<file path="src/rtl/ssp_tx_framer.sv">
// Byte FIFO plus MSB-first SSP serialiser (ssp_clk / ssp_frame / ssp_din) clocked from ck_1356meg.
// Optional build macro SSP_TEST_PATTERN_EN replaces the FIFO source with a repeating DE AD BE EF pattern when test_mode=1.
module ssp_tx_framer #(
  parameter int FIFO_DEPTH = 4,
  parameter int CLK_DIV    = 4
) (
  input  logic                          ck_1356meg,
  input  logic                          nrst,
  input  logic [7:0]                    wr_data,
  input  logic                          wr_valid,
  output logic                          wr_ready,
  input  logic                          enable,
  input  logic                          test_mode,
  output logic                          ssp_clk,
  output logic                          ssp_frame,
  output logic                          ssp_din,
  output logic [$clog2(FIFO_DEPTH):0]   fifo_level,
  output logic                          busy
);

  localparam int PTR_W = $clog2(FIFO_DEPTH);
  localparam int LVL_W = PTR_W + 1;
  localparam int DIV_W = (CLK_DIV > 1) ? $clog2(CLK_DIV) : 1;
  localparam logic [DIV_W-1:0] DIV_LAST  = DIV_W'(CLK_DIV - 1);
  localparam logic [LVL_W-1:0] LVL_FULL  = LVL_W'(FIFO_DEPTH);

  typedef enum logic {IDLE, SHIFT} state_t;

  state_t           state;
  logic [2:0]       bit_cnt;
  logic [6:0]       shreg;
  logic [DIV_W-1:0] div_cnt;

  logic [7:0]       mem [FIFO_DEPTH];
  logic [PTR_W-1:0] wr_ptr;
  logic [PTR_W-1:0] rd_ptr;
  logic [LVL_W-1:0] level;

  logic       push;
  logic       pop;
  logic       clk_run;
  logic       tick;
  logic       fall_tick;
  logic       at_boundary;
  logic       load;
  logic       src_avail;
  logic       src_fifo;
  logic [7:0] src_byte;

  // ---------------------------------------------------------------------------
  // Byte FIFO
  // ---------------------------------------------------------------------------
  assign wr_ready   = (level < LVL_FULL);
  assign push       = wr_valid & wr_ready;
  assign fifo_level = level;

  // NOTE: the storage array has no reset; the pointers and level alone define
  // which entries are valid, so clearing the data would only cost area.
  always_ff @(posedge ck_1356meg) begin
    if (push) mem[wr_ptr] <= wr_data;
  end

  // NOTE: every sequential assignment is non-blocking so all registers sample
  // the pre-edge values and simulation order between blocks cannot matter.
  always_ff @(posedge ck_1356meg or negedge nrst) begin
    if (!nrst) begin
      wr_ptr <= '0;
      rd_ptr <= '0;
      level  <= '0;
    end else begin
      if (push) wr_ptr <= wr_ptr + 1'b1;
      if (pop)  rd_ptr <= rd_ptr + 1'b1;
      case ({push, pop})
        2'b10:   level <= level + 1'b1;
        2'b01:   level <= level - 1'b1;
        default: level <= level;
      endcase
    end
  end

  // ---------------------------------------------------------------------------
  // ssp_clk divider, gated off while idle and disabled
  // ---------------------------------------------------------------------------
  assign clk_run   = (state == SHIFT) | enable;
  assign tick      = clk_run & (div_cnt == DIV_LAST);
  assign fall_tick = tick & ssp_clk;

  always_ff @(posedge ck_1356meg or negedge nrst) begin
    if (!nrst) begin
      div_cnt <= '0;
      ssp_clk <= 1'b0;
    end else if (!clk_run) begin
      div_cnt <= '0;
      ssp_clk <= 1'b0;
    end else if (tick) begin
      div_cnt <= '0;
      ssp_clk <= ~ssp_clk;
    end else begin
      div_cnt <= div_cnt + 1'b1;
    end
  end

  // ---------------------------------------------------------------------------
  // Byte source selection
  // ---------------------------------------------------------------------------
`ifdef SSP_TEST_PATTERN_EN
  logic [1:0] pat_idx;
  logic [7:0] pat_byte;

  always_comb begin
    unique case (pat_idx)
      2'd0:    pat_byte = 8'hDE;
      2'd1:    pat_byte = 8'hAD;
      2'd2:    pat_byte = 8'hBE;
      default: pat_byte = 8'hEF;
    endcase
  end

  // Index restarts whenever a boundary sees test_mode low, so a fresh
  // pattern run always begins with DE.
  always_ff @(posedge ck_1356meg or negedge nrst) begin
    if (!nrst) begin
      pat_idx <= '0;
    end else if (fall_tick && at_boundary) begin
      if (!test_mode) pat_idx <= '0;
      else if (load)  pat_idx <= pat_idx + 1'b1;
    end
  end
`else
  // test_mode has no function in this build.
  logic unused_test_mode;
  assign unused_test_mode = test_mode;
`endif

  // NOTE: every output of this block gets a default first, so no path through
  // the conditional overrides can leave one unassigned and infer a latch.
  always_comb begin
    src_avail = (level != '0);
    src_fifo  = 1'b1;
    src_byte  = mem[rd_ptr];
`ifdef SSP_TEST_PATTERN_EN
    if (test_mode) begin
      src_avail = 1'b1;
      src_fifo  = 1'b0;
      src_byte  = pat_byte;
    end
`endif
  end

  // ---------------------------------------------------------------------------
  // Serialiser state machine, advanced only on falling ssp_clk ticks
  // ---------------------------------------------------------------------------
  assign at_boundary = (state == IDLE) | (bit_cnt == 3'd7);
  assign load        = fall_tick & at_boundary & enable & src_avail;
  assign pop         = load & src_fifo;
  assign busy        = (state == SHIFT);

  always_ff @(posedge ck_1356meg or negedge nrst) begin
    if (!nrst) begin
      state     <= IDLE;
      bit_cnt   <= '0;
      shreg     <= '0;
      ssp_din   <= 1'b0;
      ssp_frame <= 1'b0;
    end else if (fall_tick) begin
      if (!at_boundary) begin
        ssp_din   <= shreg[6];
        shreg     <= {shreg[5:0], 1'b0};
        bit_cnt   <= bit_cnt + 3'd1;
        ssp_frame <= 1'b0;
      end else if (load) begin
        // Bit 7 goes straight to the pin; the remaining seven wait in shreg.
        ssp_din   <= src_byte[7];
        shreg     <= src_byte[6:0];
        ssp_frame <= 1'b1;
        bit_cnt   <= '0;
        state     <= SHIFT;
      end else begin
        ssp_din   <= 1'b0;
        ssp_frame <= 1'b0;
        bit_cnt   <= '0;
        state     <= IDLE;
      end
    end
  end

endmodule

</file>
<file path="config.mk">
export PLATFORM = asap7
export DESIGN_NAME = ssp_tx_framer
export DESIGN_NICKNAME = d
export VERILOG_FILES = /design/src/rtl/ssp_tx_framer.sv
export SDC_FILE = /design/constraint.sdc
export NUM_CORES = 1
export LEC_CHECK = 0
export BUFFER_PORTS_ARGS = -buffer_cell BUFx2_ASAP7_75t_R
export CORE_MARGIN = 0.5
export CORE_UTILIZATION = 65
export CORNER = TC
export DETAILED_ROUTE_END_ITERATION = 8
export PLACE_DENSITY = 0.88
export SYNTH_ARGS = -nofsm -noshare
export SYNTH_HDL_FRONTEND = slang
export SYNTH_SLANG_ARGS = --single-unit
</file>
<file path="constraint.sdc">
# times in ps, capacitances in fF
create_clock -name ck_1356meg -period 725 [get_ports ck_1356meg]
set_clock_uncertainty 15 [all_clocks]
set_input_delay 72.5 -clock ck_1356meg [delete_from_list [all_inputs] [get_ports ck_1356meg]]
set_output_delay 72.5 -clock ck_1356meg [all_outputs]
set_load 5 [all_outputs]
</file>
-- Word-level counts from Yosys, hierarchy flattened
Memories as Yosys holds them, arrays and structs flattened.
Cells that the tools add are included.
- register bits after elaboration: 23
- memory bits (writable): 32
- bits of input ports: 13
- output and inout bits: 8
- logic and storage cells: 52
- memories kept: 1
- memory list (memory ; depth ; width ; rd ports ; clocked after Yosys merged registers in ; write ports ; line ; source):
    mem ; 4 ; 8 ; 1 ; 0 ; 1 ; 34 ; logic [7:0] mem [FIFO_DEPTH];
- $add $sub $neg: 6
- magnitude comparators: 1
- equal/unequal tests: 6
- muxes and demuxes: 14
- bitwise gates (word level): 10
- reductions and logical operators: 4
- operators with widths (cell ; number):
    7-bit 2-to-1 mux ; 2
    1-bit 2-to-1 mux ; 8
    2-bit by 1-bit adder with 2-bit output (second input constant) ; 3
    3-bit by 1-bit adder with 3-bit output (second input constant) ; 2
    1-bit bitwise AND ; 6
    3-bit case mux with 2 select lines ; 1
    2-bit == test (second input constant) ; 2
    2-bit 2-to-1 mux ; 2
    2-bit by 1-bit != test with 1-bit output (second input constant) ; 2
    2-bit AND reduction ; 2
    3-bit == test (second input constant) ; 1
    3-bit less-than comparator (second input constant) ; 1
    3-bit 2-to-1 mux ; 1
    3-bit nonzero test ; 1
    3-bit by 1-bit subtractor with 3-bit output (second input constant) ; 1
    2-bit by 1-bit == test with 1-bit output (second input constant) ; 1
    1-bit NOT ; 2
    1-bit OR ; 2
    2-bit nonzero test ; 1

-- Depth between registers and ports, before layout
Gate-level depths: netlist (run 1).
- depth in word-level cells: 8
- depth in mapped cells: 6
- mapped depth without buffers: 4

-- Least setup slack after synthesis (run 1)
Ideal clock, no wire load.
- path type: register -> register
- start point: reg level[2], in the netlist fifo_level[2]
- end point: mem mem[2][1]
- setup time: 17.6 ps
- arrival time: 244.6 ps
- data required time: 692.4 ps
- slack: 447.8 ps
- stages on the path, launching flop included: 7
- cells stage by stage: DFFASRHQNx1 AND2x2 AND3x1 BUFx3 BUFx3 NAND2x1 OA21x2
- longest elaborated chain between the ends: 4
- RTL lines (element ; line ; source):
    start, declared ; 37 ; logic [LVL_W-1:0] level;
    start signal, assigned ; 74 ; 2'b10: level <= level + 1'b1;
    start signal, assigned ; 75 ; 2'b01: level <= level - 1'b1;
    start signal, assigned ; 76 ; default: level <= level;
    3-bit less-than comparator ; 53 ; assign wr_ready = (level < LVL_FULL);
    1-bit bitwise AND ; 54 ; assign push = wr_valid & wr_ready;
    1-bit 2-to-1 mux ; 60 ; if (push) mem[wr_ptr] <= wr_data;
    1-bit 2-to-1 mux (implied by the code) ; 60 ;
    end, declared ; 34 ;
No other way between the ends.

-- Worst setup path in the final report (run 1)
- start point: reg state, in the netlist busy
- end point: out busy
- RTL lines (element ; line ; source):
    start, declared ; 29 ; state_t state;
    start signal, assigned ; 160 ; state <= IDLE;
    start signal, assigned ; 177 ; state <= SHIFT;
    start signal, assigned ; 182 ; state <= IDLE;
    end, declared ; 18 ; output logic busy
No word-level cell between the ends.

==> results of run 1 <==
-- report_power, final --
part           internal [mW]  switching, mW
registers             0.0905        0.00919
clock network         0.0100         0.0258
logic                 0.0259         0.0267
total                  0.126         0.0617
-- layout by cell type (no fill, tap or decap), types with 2 or more instances in the layout --
cell / netlist / routed
AND2x2: 5 / 5
AND3x1: 8 / 8
AND4x1: 8 / 8
AO21x1: 44 / 44
BUFx2: 9 / 26
DFFASRHQNx1: 23 / 23
DFFHQNx1: 32 / 32
INVx1: 37 / 38
NAND2x1: 25 / 25
NOR2x1: 26 / 26
OA211x2: 16 / 16
OA21x2: 9 / 9
OA31x2: 8 / 8
OAI21x1: 3 / 3
OAI22x1: 3 / 3
OR3x1: 12 / 12
OR4x1: 2 / 2
TIEHIx1: 1 / 23
XNOR2x2: 4 / 4
-- worst min-delay path by stage --
stage,to,slack [ps],cells after the start
5_1_grt,shreg[0]$_DFFE_PN0P_,3,1
6_report,wr_ptr[0]$_DFFE_PN0P_,3,1
2_1_floorplan,bit_cnt[0]$_DFFE_PN0P_,36,0
3_3_place_gp,mem[3][7]$_DFFE_PP_,50,2
4_1_cts,wr_ptr[0]$_DFFE_PN0P_,5,1
3_5_place_dp,mem[3][6]$_DFFE_PP_,50,2
-- metrics by stage --
step | worst slack (ps) | utilization, %
after detailed placement | 397 | 70.1
after global routing | 362 | 71.0
after global placement | 405 | 70.1
after CTS | 375 | 71.0
final | 375 | 71.0
after floorplan | 448 | -
-- sequential cells by signal, summed over array words and instances (netlist names), 2 cells and up --
| register | flops |
|---|---|
| fifo_level | 3 |
| div_cnt | 2 |
| shreg | 7 |
| rd_ptr | 2 |
| mem | 32 |
| wr_ptr | 2 |
| bit_cnt | 3 |
-- cells by family (layout without fill, tap and decap cells) --
logic type	Yosys count	count (layout)	synth area share (%)
buffers and inverters	55	66	7.74
other	1	23	0.109
xor gates and xnor gates	6	6	2.42
and+or+nand+nor	90	90	20.3
AOI/OAI and AO/OA	88	88	24.6
DFF	55	55	44.8
-- metal layers --
layer	vias up	routed length (um)
M2	1404	233
M3	125	301
M7	-	0
M6	0	0
M4	16	49
M1	1032	-
M5	0	8
-- layout make-up --
type	instances	area [sq um]	area share (%)
multi-input combinational	184	19.1	43.8
tap	58	1.69	3.88
sequential	55	18.1	41.5
tie	23	1.01	2.31
clock inverter	1	0.0437	0.100
timing repair buffer	20	1.47	3.38
inverter	38	1.68	3.85
clock buffer	7	0.510	1.17
-- worst max-delay path: cells and delay by family (launching register included) --
kind	cells	cell delay, ps
flip-flops	1	115
buffers and inverters	2	89
==> results.py, run 1 <==
metrics = {
    "sta": {
        "holdWs_ps": 3.06,
        "rsz0062_at_grt": "false",
        "finalSetupViolCount": 0,
        "relSlewSlack_pct": 54.2,
        "drv_slew": 0,
        "finalHoldViolCount": 0,
        "min_period_over_period_pct": 48.3,
        "period_needed_ps": 350,
        "fmax_mhz": 2860,
        "setup_tns_ps": 0,
        "worst_pin_slew_ps": 147,
    },
    "die": {
        "rows": 29,
        "pin_count": 21,
        "die_h_um": 8.87,
        "core_sq_um": 61.3,
        "dieArea_sq_um": 78.7,
        "start_util_pct": 65.7,
        "die_w_um": 8.87,
    },
    "cts": {
        "clk_pin_slew_ps": 45,
        "cts_buffers": 5,
        "cts_hold_buffers": 0,
        "cts_resized": 0,
        "clock_path_buffers": 2,
        "numClockSinks": 55,
        "htree_levels": 2,
        "clk_latency_ps": 58,
        "postCtsSetupRepairBufs": 0,
        "cts_root_buf": "BUFx2",
        "tritoncts": "done",
    },
    "flow_run": {
        "maxCapViolations": 0,
    },
    "route": {
        "drt-pass1-iter-count": 4,
        "postRouteAntennaNets": 0,
        "routed_wl_um": 593,
        "vias_per_cell": 6.68,
        "drt_iter0_markers": 36,
        "wire_per_inst_um": 1.54,
        "dr_total_vias": 2577,
        "drc": 0,
    },
    "placement": {
        "dp_hpwl_um": 424,
        "place_inst": 378,
        "numPortBuffers": 19,
        "placed_cell_area_sq_um": 43.0,
        "gp_congestion": 0.547,
    },
    "power": {
        "total_power_uw": 188,
        "p_leak_nw": 35.9,
        "ir_drop_mv": 1.31,
        "p_per_area_nw_per_um2": 4320,
    },
    "global_route": {
        "use_m3_pct": 21.2,
        "grt_util_all_layers_pct": 10.0,
        "use_m2_pct": 23.2,
        "use_m4_pct": 2.49,
        "grt.busiest_layer": "M2",
        "grt_pass1_vias": 2374,
        "grt_pass1_wl_um": 1010,
        "grt_max_degree": 34,
        "grt_overflow": 0,
    },
    "critical_path": {
        "r2r_cells": 3,
        "startpoint": "busy$_DFFE_PN0P_",
        "crit_arrival_ps": 263,
        "crit_path_max_fanout": 14,
        "worstReg2RegStart": "busy$_DFFE_PN0P_",
        "crit_end": "busy",
        "critPathLaunchType": "register",
        "path_class": "register to output port",
        "cp_cell_sequence": "INVx1, BUFx2",
        "slowest_stage": "DFFASRHQNx1",
        "end_kind": "output port",
        "timing.rr.end": "shreg[0]$_DFFE_PN0P_",
        "required_ps": 638,
        "worst_path_largest_cell_delay_ps": 115,
        "rrSetupSlack_ps": 391,
    },
    "yosys": {
        "async_flop_share_pct": 41.8,
        "yosys_warnings": 1,
        "synth.yosys.seq_area_share_pct": 44.8,
        "syn_area_sq_um": 40.3,
        "ys_ff_latch": 55,
        "yosys.cell_types.count": 34,
        "avgSynthCellArea_sq_um": 0.137,
        "synthTopCellsByArea": "DFFHQNx1, DFFASRHQNx1, AO21x1, NOR2x1, NAND2x1",
        "synth_most_common_cell": "AO21x1",
        "synth_top_area_share_pct": 23.2,
        "synth_top_flop_cell": "DFFHQNx1",
        "netlist_top_cells_count": "AO21x1, INVx1, DFFHQNx1, NOR2x1, NAND2x1",
        "syn_inst": 295,
        "synth_top_area_cell": "DFFHQNx1",
    },
    "cells_and_area": {
        "layout-drive-gt1-share_pct": 22.9,
        "num-fill-cells": 333,
        "final_area_sq_um": 43.5,
        "finalNetCount": 340,
        "diodes": 0,
        "layout.cells.non_filler": 386,
        "syn_to_final_growth_pct": 8.03,
    },
    "outcome": {
        "status": "complete, no violations",
    },
    "worst_hold_path": {
        "hold_path.class": "input port to async pin",
    },
}
No activity file was read; power rests on OpenSTA's default activity.
==> run 2: changes to the inputs <==
CORE_UTILIZATION = 54   (was 65)
PLACE_DENSITY = 0.78   (was 0.88)
clock period = 310 ps   (was 725 ps; I/O delays follow)
==> run 2 against run 1 <==
  * Non-clock buffer count rose by 32
  * Sequential power rose by 130%
  * Power rose by 150%
  * Final cell count rose by 9.3%
  * Combinational power rose to 2.6 times the previous value
  * First-iteration DRC count rose by 120%
  * Global-route usage fell by 1.0 points
  * Register-to-register slack got worse by 360 ps
==> results.py, run 2 (same netlist as run 1, synthesis figures left out) <==
metrics = {
    "placement": {
        "gp_congestion": 0.523,
        "place_inst": 391,
        "numPortBuffers": 19,
        "dp_hpwl_um": 438,
    },
    "critical_path": {
        "startpoint": "bit_cnt[1]$_DFFE_PN0P_",
        "crit_arrival_ps": 318,
        "end_kind": "register",
        "critPathLaunchType": "register",
        "required_ps": 345,
        "crit_path_max_fanout": 7,
        "worstReg2RegStart": "bit_cnt[1]$_DFFE_PN0P_",
        "path_class": "register to register",
    },
    "global_route": {
        "grt_pass1_wl_um": 1070,
        "grt_pass1_vias": 2374,
        "grt_max_degree": 34,
        "grt_overflow": 0,
        "grt_util_all_layers_pct": 9.04,
    },
    "cells_and_area": {
        "layout_common_cells": "BUFx2, AO21x1, INVx1, DFFHQNx1, NOR2x1",
        "largest_register_ffs": 32,
        "top_register": "mem",
        "syn_to_final_growth_pct": 14.9,
        "finalNetCount": 372,
        "top_regs": "mem: 32 flops, shreg: 7 flops",
        "final_util_pct": 64.5,
        "layout.cells.non_filler": 422,
        "diodes": 0,
        "layout-drive-gt1-share_pct": 30.0,
        "mostFrequentLayoutCell": "BUFx2",
    },
    "sta": {
        "setup_tns_ps": 0,
        "worst_pin_slew_ps": 100,
        "drv_slew": 0,
        "finalSetupViolCount": 0,
        "rsz0062_at_grt": "false",
        "finalHoldViolCount": 0,
        "period_needed_ps": 283,
        "fmax_mhz": 3540,
        "relSlewSlack_pct": 68.7,
        "min_period_over_period_pct": 91.3,
    },
    "cts": {
        "cts_buffers": 5,
        "cts_resized": 0,
        "postCtsSetupRepairBufs": 0,
        "numClockSinks": 55,
        "clk_latency_ps": 61,
        "htree_levels": 2,
        "cts_root_buf": "BUFx2",
        "clock_path_buffers": 2,
        "tritoncts": "done",
        "cts_hold_buffers": 21,
        "clk_pin_slew_ps": 52,
    },
    "power": {
        "switchingPower_uw": 153,
        "clkPwrFrac_pct": 21.1,
        "p_per_area_nw_per_um2": 10100,
        "pwr-share-seq_pct": 49.2,
        "switching_share_pct": 32.8,
        "ir_drop_mv": 2.78,
        "total_power_uw": 467,
        "p_leak_nw": 39.5,
        "p_int_uw": 314,
        "combPwrFrac_pct": 29.7,
    },
    "outcome": {
        "status": "complete, no violations",
    },
    "route": {
        "wire_per_inst_um": 1.50,
        "drt_iter0_markers": 80,
        "dr_total_vias": 2721,
        "vias_per_cell": 6.45,
        "drc": 0,
        "drt-pass1-iter-count": 3,
        "postRouteAntennaNets": 0,
        "routed_wl_um": 635,
    },
    "die": {
        "rows": 31,
        "core_sq_um": 71.9,
        "pin_count": 21,
        "die_w_um": 9.64,
        "die_h_um": 9.64,
        "start_util_pct": 56.1,
        "dieArea_sq_um": 92.9,
    },
    "worst_hold_path": {
        "hp-start": "wr_data[0]",
        "hold_path.class": "input port to register",
    },
    "flow_run": {
        "maxCapViolations": 0,
    },
}
run 2: cell types whose count changed in the layout (fill, tap and decap cells not counted):
cell    previous run  this run
BUFx2             26        47
BUFx3              1         9
BUFx10             0         1
BUFx6f             0         1
INVx1             38        37
INVx2              1         2
INVx3              0         1
run 2: layer usage:
| metal | global-route usage (%) | up-vias | wire length [um] |
|---|---|---|---|
| M3 | 17.1 | 115 | 307 |
| M2 | 23.3 | 1494 | 268 |
| M7 | 0 | - | 0 |
| M1 | - | 1096 | - |
| M5 | 2.12 | 0 | 13 |
| M4 | 1.82 | 16 | 45 |
| M6 | 0 | 0 | 0 |
run 2: final timing paths:
kind,slack (ps),cells past startpoint,endpoint
max,27,4,rd_ptr[0]$_DFFE_PN0P_
min,2,4,mem[3][0]$_DFFE_PP_
max reg2reg,27,4,rd_ptr[0]$_DFFE_PN0P_
min reg2reg,49,2,mem[3][7]$_DFFE_PP_
max in group asynchronous,239,4,shreg[2]$_DFFE_PN0P_
min in group asynchronous,9,4,fifo_level[0]$_DFFE_PN0P_
run 2: area by class of cell:
type / count / area [sq um]
Inverter: 38 / 1.68
Timing Repair Buffer: 52 / 3.99
Clock buffer: 6 / 0.569
Multi-Input combinational cell: 184 / 19.1
Clock inverter: 2 / 0.131
Tap cell: 62 / 1.81
Fill cell: 380 / 25.5
Sequential cell: 55 / 18.1
Tie cell: 23 / 1.01
run 2: critical path, cell delays in order (launching register included):
cell	delay (ps)
DFFASRHQNx1	97
OR3x1	48
NAND2x1	35
AND3x1	45
XNOR2x2	30
run 2: through the flow:
step	hold slack [ps]	worst slack, ps	cell area, sq um
final	2.38	27.1	46.3
after global routing	0.423	18.6	46.3
after CTS	0.188	29.4	46.2
after detailed placement	34.6	35.2	43.9
after global placement	34.2	38.0	43.9
after floorplan	-5.16	32.8	41.3
run 2: power by group through the flow:
stage	Clock, mW	Sequential (mW)	Combinational, mW
6_report	0.0988	0.230	0.139
5_1_grt	0.105	0.231	0.145
4_1_cts	0.0991	0.230	0.138
3_5_place_dp	0	0.238	0.133
3_3_place_gp	0	0.238	0.132
2_1_floorplan	0	0.233	0.118
==> run 3: changes to the inputs <==
HOLD_SLACK_MARGIN = 5.0   (was not set)
==> run 3 against run 2 <==
  * Final cell count increased by 0.47%
  * First-iteration DRC count fell by 25%
  * Critical path depth stayed put
  * Power up 0.16%
  * Worst setup slack worse by 0.61 ps
  * Combinational power about the same
  * Hold slack improved by 4.9 ps
  * Register-to-register slack hardly changed
  * Clock power about the same
  * Fmax is 0.22% lower
  * Final area increased by 0.31%
  * Clock-buffer cell count stayed put
  * Critical endpoint unchanged
==> results.py, run 3 (same netlist as run 1, synthesis figures left out) <==
metrics = {
    "global_route": {
        "grt_max_degree": 34,
        "grt_util_all_layers_pct": 8.98,
        "grt_pass1_vias": 2388,
        "grt_overflow": 0,
        "grt_pass1_wl_um": 1060,
    },
    "power": {
        "p_per_area_nw_per_um2": 10100,
        "ir_drop_mv": 2.78,
        "p_leak_nw": 39.7,
    },
    "sta": {
        "finalHoldViolCount": 0,
        "setup_slack_ps": 26.5,
        "worst_pin_slew_ps": 100,
        "rsz0062_at_grt": "false",
        "fmax_mhz": 3530,
        "setup_tns_ps": 0,
        "relSlewSlack_pct": 68.6,
        "finalSetupViolCount": 0,
        "period_needed_ps": 283,
        "drv_slew": 0,
        "min_period_over_period_pct": 91.4,
    },
    "critical_path": {
        "worst_path_largest_cell_delay_ps": 97,
        "cp_cell_sequence": "OR3x1, NAND2x1, AND3x1, XNOR2x2",
        "end_kind": "register",
        "crit_arrival_ps": 318,
        "critPathLaunchType": "register",
        "path_class": "register to register",
        "crit_family": "simple AND/OR/NAND/NOR gates",
        "crit_path_max_fanout": 7,
        "slowest_stage": "DFFASRHQNx1",
        "worst-path-buf-inv": 0,
        "startpoint": "bit_cnt[1]$_DFFE_PN0P_",
        "required_ps": 345,
        "worstReg2RegStart": "bit_cnt[1]$_DFFE_PN0P_",
    },
    "die": {
        "start_util_pct": 56.1,
        "pin_count": 21,
        "rows": 31,
        "die_w_um": 9.64,
        "die_h_um": 9.64,
        "dieArea_sq_um": 92.9,
        "core_sq_um": 71.9,
    },
    "route": {
        "routed_wl_um": 630,
        "wire_per_inst_um": 1.49,
        "postRouteAntennaNets": 0,
        "drc": 0,
        "vias_per_cell": 6.38,
        "drt_iter0_markers": 60,
        "dr_total_vias": 2704,
        "drt-pass1-iter-count": 2,
    },
    "placement": {
        "placed_cell_area_sq_um": 43.9,
        "place_inst": 391,
        "numPortBuffers": 19,
        "gp_congestion": 0.523,
        "dp_hpwl_um": 438,
        "dp_slack_ps": 35.2,
    },
    "cts": {
        "clk_latency_ps": 61,
        "clock_path_buffers": 2,
        "tritoncts": "done",
        "clk_pin_slew_ps": 52,
        "cts_root_buf": "BUFx2",
        "cts_buffers": 5,
        "numClockSinks": 55,
        "htree_levels": 2,
    },
    "cells_and_area": {
        "largest_register_ffs": 32,
        "mostFrequentLayoutCell": "BUFx2",
        "finalNetCount": 374,
        "syn_to_final_growth_pct": 15.3,
        "final_area_sq_um": 46.5,
        "num-fill-cells": 381,
        "layout.cells.non_filler": 424,
        "diodes": 0,
        "layout_common_cells": "BUFx2, AO21x1, INVx1, DFFHQNx1, NOR2x1",
        "top_regs": "mem: 32 flops, shreg: 7 flops",
        "top_register": "mem",
        "layout-drive-gt1-share_pct": 30.4,
    },
    "worst_hold_path": {
        "hold_path.class": "input port to register",
        "hp-start": "enable",
    },
    "outcome": {
        "status": "complete, no violations",
    },
    "flow_run": {
        "maxCapViolations": 0,
    },
}
## run 3: repair_timing
action                                 in CTS  in global routing
resized for setup                           0                  0
endpoints found under the hold margin      60                  1
hold buffers                               24                  1
setup buffers                               0                  0
## run 3: final timing paths
check | to | slack, ps | cells after the start
min in group asynchronous | fifo_level[0]$_DFFE_PN0P_ | 8 | 4
max in group asynchronous | shreg[2]$_DFFE_PN0P_ | 239 | 4
worst max-delay path | rd_ptr[0]$_DFFE_PN0P_ | 27 | 4
worst min register to register | mem[3][7]$_DFFE_PP_ | 49 | 2
worst max register to register | rd_ptr[0]$_DFFE_PN0P_ | 27 | 4
worst min-delay path | ssp_clk$_DFFE_PN0P_ | 7 | 5
## run 3: metal layers
metal	wire (um)	global-route usage [%]	share of wire [%]	vias to the layer above
M1	-	-	-	1101
M2	261	22.6	41	1488
M3	314	17.5	50	100
M4	42	1.82	6.7	15
M5	11	2.12	1.7	0
M6	0	0	0	0
M7	0	0	0	-
## run 3: worst reg2reg max path, delay by kind of cell (launching register included)
| kind | cells | stage delay (ps) |
|---|---|---|
| simple gates | 3 | 130 |
| flops | 1 | 97 |
| xor+xnor | 1 | 30 |
## run 3: final cells by class
cell class | instances | area (sq um) | share of cell area (%)
clock buffer | 6 | 0.569 | 1.22
clock inverter | 2 | 0.131 | 0.282
inverter | 38 | 1.68 | 3.61
tap | 62 | 1.81 | 3.89
multi-input combinational | 184 | 19.1 | 41.1
tie | 23 | 1.01 | 2.17
timing repair buffer | 54 | 4.14 | 8.91
sequential | 55 | 18.1 | 38.8
## run 3: through the flow
stage	utilization, %	power, mW	hold WS, ps
5_1_grt	64.7	0.481	5.36
3_3_place_gp	61.1	0.370	34.2
4_1_cts	64.6	0.468	6.61
6_report	64.7	0.468	7.25
3_5_place_dp	61.1	0.371	34.6
2_1_floorplan	-	0.351	-5.16
## run 3: power by group
part           internal [mW]  switching [mW]
logic                 0.0704          0.0687
registers              0.212          0.0182
clock network         0.0324          0.0667
